<file path="src/rtl/bitcoin_pkg.sv">
// bitcoin_pkg: shared definitions for the nonce feeder.
//   - feeder_state_t : feeder FSM states
//   - PAD_ONE_WORD   : SHA-256 '1' bit padding word that follows the nonce
//   - MSG_LEN_BITS   : total message length (80-byte header = 640 bits)
//   - build_tail_block(tail, nonce) : 512-bit padded second chunk
package bitcoin_pkg;

    typedef enum logic [1:0] {
        ST_IDLE,
        ST_ISSUE,
        ST_DRAIN,
        ST_HOLD
    } feeder_state_t;

    localparam logic [31:0] PAD_ONE_WORD = 32'h8000_0000;
    localparam logic [31:0] MSG_LEN_BITS = 32'd640;

    // Nonce goes in exactly as given; any byte-order handling is upstream.
    function automatic logic [511:0] build_tail_block(input logic [95:0] tail,
                                                      input logic [31:0] nonce);
        return {tail, nonce, PAD_ONE_WORD, 320'b0, MSG_LEN_BITS};
    endfunction

endpackage

</file>
<file path="src/rtl/bitcoin_nonce_feeder_if.sv">
// bitcoin_nonce_feeder_if: job, hasher and result signals of the nonce feeder.
//   slave  : feeder side (takes jobs and digests, drives hasher inputs and results)
//   master : environment side (job source, hasher, result consumer)
// With NONCE_FEEDER_STATS_EN defined the bundle also carries hash_count.
interface bitcoin_nonce_feeder_if;
    logic         job_valid;
    logic         job_ready;
    logic [255:0] job_midstate;
    logic [95:0]  job_tail;
    logic [255:0] job_target;
    logic [31:0]  nonce_start;
    logic [31:0]  nonce_end;
    logic         sha_en;
    logic [511:0] sha_padding;
    logic [255:0] sha_midstate;
    logic [255:0] hash_value;
    logic         found_valid;
    logic [31:0]  found_nonce;
    logic         found_ready;
    logic         done;
`ifdef NONCE_FEEDER_STATS_EN
    logic [63:0]  hash_count;
`endif

    modport slave (
        input  job_valid, job_midstate, job_tail, job_target, nonce_start, nonce_end,
        input  hash_value, found_ready,
        output job_ready, sha_en, sha_padding, sha_midstate, found_valid, found_nonce, done
`ifdef NONCE_FEEDER_STATS_EN
        , output hash_count
`endif
    );

    modport master (
        output job_valid, job_midstate, job_tail, job_target, nonce_start, nonce_end,
        output hash_value, found_ready,
        input  job_ready, sha_en, sha_padding, sha_midstate, found_valid, found_nonce, done
`ifdef NONCE_FEEDER_STATS_EN
        , input hash_count
`endif
    );
endinterface

</file>
<file path="src/rtl/bitcoin_nonce_feeder_valid_delay_line.sv">
// valid_delay_line: DEPTH-deep valid shift register tracking hasher latency.
//   in_vld   : a request enters the hasher this cycle
//   out_vld  : the request issued DEPTH cycles ago has its result valid now
//   inflight : requests issued but whose result has not yet been presented
module valid_delay_line #(
    parameter int DEPTH = 66,
    parameter int CNT_W = $clog2(DEPTH + 2)
) (
    input  logic             clk,
    input  logic             rst_n,
    input  logic             in_vld,
    output logic             out_vld,
    output logic [CNT_W-1:0] inflight
);
    logic [DEPTH-1:0] vld_pipe;

    assign out_vld = vld_pipe[DEPTH-1];

    always_ff @(posedge clk or negedge rst_n) begin
        if (!rst_n) begin
            vld_pipe <= '0;
            inflight <= '0;
        end else begin
            // Shift form works for DEPTH == 1 as well.
            vld_pipe <= (vld_pipe << 1) | DEPTH'(in_vld);
            inflight <= inflight + CNT_W'(in_vld) - CNT_W'(out_vld);
        end
    end
endmodule

</file>
<file path="src/rtl/bitcoin_nonce_feeder.sv">
// bitcoin_nonce_feeder: streams padded header tails (one nonce per cycle) into
// the SHA-256 second-chunk hasher and reports the first digest below target.
//   clk, rst_n : clock, asynchronous active-low reset
//   bus        : job handshake, hasher drive (sha_*), hasher digest, result
//                handshake (found_*), end-of-job done pulse
// Parameter HASH_LATENCY: cycles from sha_en to the matching hash_value.
// Optional: NONCE_FEEDER_STATS_EN adds a saturating 64-bit hash_count.
module bitcoin_nonce_feeder
    import bitcoin_pkg::*;
#(
    parameter int HASH_LATENCY = 66
) (
    input  logic                    clk,
    input  logic                    rst_n,
    bitcoin_nonce_feeder_if.slave   bus
);
    localparam int CNT_W = $clog2(HASH_LATENCY + 2);

    feeder_state_t state, nxt;

    logic [255:0] midstate_r, target_r;
    logic [95:0]  tail_r;
    logic [31:0]  end_r, issue_nonce, res_nonce, found_nonce_r;
    logic         found_valid_r, hit_seen;
    logic         res_vld, hit, job_ready, sha_en, done;
    logic [CNT_W-1:0] inflight;

    valid_delay_line #(.DEPTH(HASH_LATENCY), .CNT_W(CNT_W)) u_vdl (
        .clk      (clk),
        .rst_n    (rst_n),
        .in_vld   (sha_en),
        .out_vld  (res_vld),
        .inflight (inflight)
    );

    // Only the first hit of a job counts; later hits (drain tail) are dropped.
    assign hit = res_vld && !hit_seen && (bus.hash_value < target_r);

    always_comb begin
        nxt       = state;
        job_ready = 1'b0;
        sha_en    = 1'b0;
        done      = 1'b0;
        case (state)
            ST_IDLE: begin
                job_ready = 1'b1;
                if (bus.job_valid) nxt = ST_ISSUE;
            end
            ST_ISSUE: begin
                sha_en = 1'b1;
                if (issue_nonce == end_r || hit) nxt = ST_DRAIN;
            end
            ST_DRAIN: begin
                // Going through HOLD even if the result was already taken
                // keeps done one cycle after the later of drain end / handshake.
                if (inflight == '0) begin
                    if (hit_seen) begin
                        nxt = ST_HOLD;
                    end else begin
                        done = 1'b1;
                        nxt  = ST_IDLE;
                    end
                end
            end
            ST_HOLD: begin
                if (!found_valid_r) begin
                    done = 1'b1;
                    nxt  = ST_IDLE;
                end
            end
            default: nxt = ST_IDLE;
        endcase
    end

    always_ff @(posedge clk or negedge rst_n) begin
        if (!rst_n) begin
            state         <= ST_IDLE;
            midstate_r    <= '0;
            target_r      <= '0;
            tail_r        <= '0;
            end_r         <= '0;
            issue_nonce   <= '0;
            res_nonce     <= '0;
            found_nonce_r <= '0;
            found_valid_r <= 1'b0;
            hit_seen      <= 1'b0;
        end else begin
            state <= nxt;
            if (job_ready && bus.job_valid) begin
                midstate_r  <= bus.job_midstate;
                target_r    <= bus.job_target;
                tail_r      <= bus.job_tail;
                end_r       <= bus.nonce_end;
                issue_nonce <= bus.nonce_start;
                res_nonce   <= bus.nonce_start;
                hit_seen    <= 1'b0;
            end else begin
                if (sha_en)  issue_nonce <= issue_nonce + 32'd1;
                if (res_vld) res_nonce   <= res_nonce + 32'd1;
                if (hit)     hit_seen    <= 1'b1;
            end
            if (hit) begin
                found_valid_r <= 1'b1;
                found_nonce_r <= res_nonce;
            end else if (found_valid_r && bus.found_ready) begin
                found_valid_r <= 1'b0;
            end
        end
    end

`ifdef NONCE_FEEDER_STATS_EN
    logic [63:0] hash_count_r;
    always_ff @(posedge clk or negedge rst_n) begin
        if (!rst_n)                              hash_count_r <= '0;
        else if (res_vld && hash_count_r != '1)  hash_count_r <= hash_count_r + 64'd1;
    end
    assign bus.hash_count = hash_count_r;
`endif

    assign bus.job_ready    = job_ready;
    assign bus.sha_en       = sha_en;
    assign bus.sha_padding  = sha_en ? build_tail_block(tail_r, issue_nonce) : '0;
    assign bus.sha_midstate = midstate_r;
    assign bus.found_valid  = found_valid_r;
    assign bus.found_nonce  = found_nonce_r;
    assign bus.done         = done;
endmodule

</file>
<file path="src/flat_wrapper.sv">
// flat-port wrapper written by rule: the top's interface ports become plain ports
module bitcoin_nonce_feeder_flat import bitcoin_pkg::*;
#(
    parameter int HASH_LATENCY = 66
)
  (clk, rst_n, bus_job_valid, bus_job_midstate, bus_job_tail, bus_job_target, bus_nonce_start, bus_nonce_end, bus_hash_value, bus_found_ready, bus_job_ready, bus_sha_en, bus_sha_padding, bus_sha_midstate, bus_found_valid, bus_found_nonce, bus_done);
  bitcoin_nonce_feeder_if bus_i ();
  input  logic clk;
  input  logic rst_n;
  input wire logic [$bits(bus_i.job_valid)-1:0] bus_job_valid;
  input wire logic [$bits(bus_i.job_midstate)-1:0] bus_job_midstate;
  input wire logic [$bits(bus_i.job_tail)-1:0] bus_job_tail;
  input wire logic [$bits(bus_i.job_target)-1:0] bus_job_target;
  input wire logic [$bits(bus_i.nonce_start)-1:0] bus_nonce_start;
  input wire logic [$bits(bus_i.nonce_end)-1:0] bus_nonce_end;
  input wire logic [$bits(bus_i.hash_value)-1:0] bus_hash_value;
  input wire logic [$bits(bus_i.found_ready)-1:0] bus_found_ready;
  output wire logic [$bits(bus_i.job_ready)-1:0] bus_job_ready;
  output wire logic [$bits(bus_i.sha_en)-1:0] bus_sha_en;
  output wire logic [$bits(bus_i.sha_padding)-1:0] bus_sha_padding;
  output wire logic [$bits(bus_i.sha_midstate)-1:0] bus_sha_midstate;
  output wire logic [$bits(bus_i.found_valid)-1:0] bus_found_valid;
  output wire logic [$bits(bus_i.found_nonce)-1:0] bus_found_nonce;
  output wire logic [$bits(bus_i.done)-1:0] bus_done;
  assign bus_i.job_valid = bus_job_valid;
  assign bus_i.job_midstate = bus_job_midstate;
  assign bus_i.job_tail = bus_job_tail;
  assign bus_i.job_target = bus_job_target;
  assign bus_i.nonce_start = bus_nonce_start;
  assign bus_i.nonce_end = bus_nonce_end;
  assign bus_i.hash_value = bus_hash_value;
  assign bus_i.found_ready = bus_found_ready;
  assign bus_job_ready = bus_i.job_ready;
  assign bus_sha_en = bus_i.sha_en;
  assign bus_sha_padding = bus_i.sha_padding;
  assign bus_sha_midstate = bus_i.sha_midstate;
  assign bus_found_valid = bus_i.found_valid;
  assign bus_found_nonce = bus_i.found_nonce;
  assign bus_done = bus_i.done;
  bitcoin_nonce_feeder #(.HASH_LATENCY(HASH_LATENCY)) u_core (.clk(clk), .rst_n(rst_n), .bus(bus_i));
endmodule
</file>
<file path="config.mk">
export PLATFORM = ihp-sg13g2
export DESIGN_NAME = bitcoin_nonce_feeder_flat
export DESIGN_NICKNAME = d
export VERILOG_FILES = /design/src/rtl/bitcoin_pkg.sv /design/src/rtl/bitcoin_nonce_feeder_if.sv /design/src/rtl/bitcoin_nonce_feeder_valid_delay_line.sv /design/src/rtl/bitcoin_nonce_feeder.sv /design/src/flat_wrapper.sv
export SDC_FILE = /design/constraint.sdc
export NUM_CORES = 2
export LEC_CHECK = 0
export ABC_AREA = 0
export BUFFER_PORTS_ARGS = -buffer_cell sg13g2_buf_2
export CORE_AREA = 18 18 581 584
export DETAILED_ROUTE_END_ITERATION = 10
export DIE_AREA = 0 0 599 602
export PLACE_DENSITY = 0.52
export SLEW_MARGIN = 20
export SYNTH_ARGS = -nofsm -noshare
export SYNTH_HDL_FRONTEND = slang
export SYNTH_SLANG_ARGS = --single-unit
</file>
<file path="constraint.sdc">
create_clock -name clk -period 3.45 [get_ports clk]
set_input_delay 1.035 -clock clk [delete_from_list [all_inputs] [get_ports clk]]
set_output_delay 1.035 -clock clk [all_outputs]
set_load 0.1 [all_outputs]
</file>
==> reports/qor.yml <==
critPathLaunch: "u_core.state[1]$_DFFE_PN0P_"
die_h_microns: 602
rrSetupSlack_ns: 0.87
power_w: 0.0477
critical_path_arrival_ns: 2.01
hold_viol_final: 0
holdBufCountCts: 0
layout_min_cycle_time_ns: 3.05
cts_buffers: 119
syn_area_per_cell_sq_um: 18.6
synthTopCellsByCount: "dfrbpq_1 (813), mux2_1 (609), buf_1 (602)"
clockBufferDepth: 3
setup_viol: 0
p_per_area_nw_per_um2: 503
gp_congestion: 0.660
status: "finished with violations"
multi_input_area_sq_um: 28700
start_kind: "flip-flop"
yosys_warnings: 1
io_buffers: 1354
yosysMostFrequentCell: "dfrbpq_1"
crit_end: "bus_sha_padding[436]"
synth_cell_types: 34
worstPathMaxFanout: 8
cts_tree: "built"
start_util_pct: 23.5
die-area_sq_um: 361000
fmax_mhz: 328
seq_area_frac_synth_pct: 53.5
postCtsSetupBuffers: 0
skew_ns: 0.0146
dp_hpwl_mm: 242
vias: 34000
clock_latency_ns: 0.39
grt_max_degree: 17
setup_ws_ns: 0.400
taps: 0
insertedDiodeCount: 0
routed_wl_mm: 278
place_area_sq_um: 89000
core_area_sq_um: 317000
cts_resized: 1
cp-end-kind: "output port"
slew_headroom_pct: 79.7
grt_antenna_before_repair: 28
cts_max_level: 4
finalMaxSlewViolations: 0
grt_usage_pct: 9.50
drt_first_iter_violations: 1921
grt_pass1_vias: 36200
r2r_end: "u_core.bus.found_nonce[14]$_DFFE_PN0P_"
drc_errors: 0
final_nets: 6566
p_leak_nw: 14500
fin_area_sq_um: 94900
core.rowCount: 149
cp.required_ns: 2.41
root_buffer: "buf_16"
drt-pass1-iter-count: 5
worstHoldPathType: "reg2reg"
syn_area_sq_um: 74500
violations: "fanout limit"
dp_slack_ns: -0.00268
synthTopCellsByArea: "dfrbpq_1 (53%), mux2_1 (15%), buf_1 (5.9%)"
peakVddDrop_v: 0.00752
synth_top_area_share_pct: 53.5
cts.sinks: 813
drive_gt1_share_pct: 27.5
syn_to_final_growth_pct: 27.4
ys_seq_elements: 813
rsz0062_at_grt: "no"
grt_pass1_wl_mm: 363
drv_fanout: 1
worstMarginPinSlew_ns: 0.510
r2r-start: "u_core.target_r[175]$_DFFE_PN0P_"
period_share_pct: 88.4
seq_area_sq_um: 39800
die_w_microns: 599
yosysTopAreaCell: "dfrbpq_1"
fillers: 20800
synth-main-ff-cell: "dfrbpq_1"
grt.overflow.total: 0
ant_nets: 0
io_pins: 1736
path_clk_slew_ns: 0.03
tns_ns: 0
maxCapViolations: 0
wl_per_cell_microns: 49.2
viasPerCell: 6.03
path_class: "reg2out"
syn_inst: 4010
reg2reg_depth: 13
registers in the layout, indices dropped and copies added, names as in the netlist:
signal,flops
u_core.state,2
u_core.bus.sha_midstate,256
u_core.bus.found_nonce,32
u_core.tail_r,96
u_core.bus.found_valid,1
u_core.hit_seen,1
u_core.issue_nonce,32
u_core.u_vdl.vld_pipe,66
u_core.target_r,256
u_core.u_vdl.inflight,7
u_core.res_nonce,32
u_core.end_r,32
worst min path at each step:
stage	cells after the start	to	slack, ns	from
2_1_floorplan	0	u_core.u_vdl.vld_pipe[10]$_DFF_PN0_	0.18	u_core.u_vdl.vld_pipe[9]$_DFF_PN0_
3_3_place_gp	0	u_core.u_vdl.vld_pipe[25]$_DFF_PN0_	0.18	u_core.u_vdl.vld_pipe[24]$_DFF_PN0_
3_5_place_dp	0	u_core.u_vdl.vld_pipe[21]$_DFF_PN0_	0.18	u_core.u_vdl.vld_pipe[20]$_DFF_PN0_
4_1_cts	0	u_core.u_vdl.vld_pipe[33]$_DFF_PN0_	0.16	u_core.u_vdl.vld_pipe[32]$_DFF_PN0_
5_1_grt	0	u_core.u_vdl.vld_pipe[60]$_DFF_PN0_	0.17	u_core.u_vdl.vld_pipe[59]$_DFF_PN0_
6_report	0	u_core.u_vdl.vld_pipe[33]$_DFF_PN0_	0.19	u_core.u_vdl.vld_pipe[32]$_DFF_PN0_
worst max-delay path: stages, from the launching register on:
cell	delay, ns
dfrbpq_1	0.24
inv_1	0.20
nand2_2	0.19
inv_2	0.17
buf_2	0.17
buf_2	0.13
buf_1	0.17
and2_1	0.14
buf_2	0.22
per-layer routing:
metal	share of wire, %	GRT usage (%)	vias to the layer above	wire length, microns
Metal1	-	-	16900	-
Metal2	49	21.1	16400	136000
Metal3	48	16.8	723	134000
Metal4	2.4	0.400	62	6570
Metal5	0.18	0	-	486
through the flow:
stage / hold WS [ns] / util, % / instances
global placement: 0.184 / 28.1 / 5512
finish: 0.189 / 29.9 / 5644
floorplan: 0.184 / - / 4390
detailed placement: 0.184 / 28.1 / 5513
global route: 0.170 / 29.9 / 5644
CTS: 0.163 / 29.9 / 5644
placed cells by master (no fill, tap or decap), types with 126 or more instances in the layout:
cell type,netlist,final
nand2b_1,173,173
buf_16,1,146
dfrbpq_1,813,813
and2_1,137,137
buf_1,602,357
nand2_1,134,133
nand4_1,151,151
mux2_1,609,609
a21oi_1,126,126
o21ai_1,196,196
inv_1,171,171
nor2_1,139,139
buf_2,33,1345
tielo,1,381
nor2b_1,152,152
cell families (layout without fill, tap and decap cells):
kind of cell	count (synthesis)	in the layout	synth area share [%]
and+or+nand+nor	1148	1148	14.3
buffers and inverters	822	2076	7.93
DFF	813	813	53.5
muxes	609	609	14.8
AOI/OAI and AO/OA	427	427	5.78
xor gates and xnor gates	190	190	3.70
other	1	381	0.00975
where the power goes:
part / switching, W / internal, W / total, W
clock: 0.00306 / 0.00542 / 0.00850
combinational: 0.0130 / 0.00561 / 0.0186
sequential: 0.00223 / 0.0184 / 0.0206
total: 0.0183 / 0.0294 / 0.0477
final cells by class:
type,count,area share (%)
sequential,813,42.0
multi-input combinational,2374,30.3
timing repair buffer,1774,17.6
inverter,171,0.983
tie,381,2.91
clock inverter,2,0.0134
clock buffer,129,6.17
(Power assumes the default switching activity.)
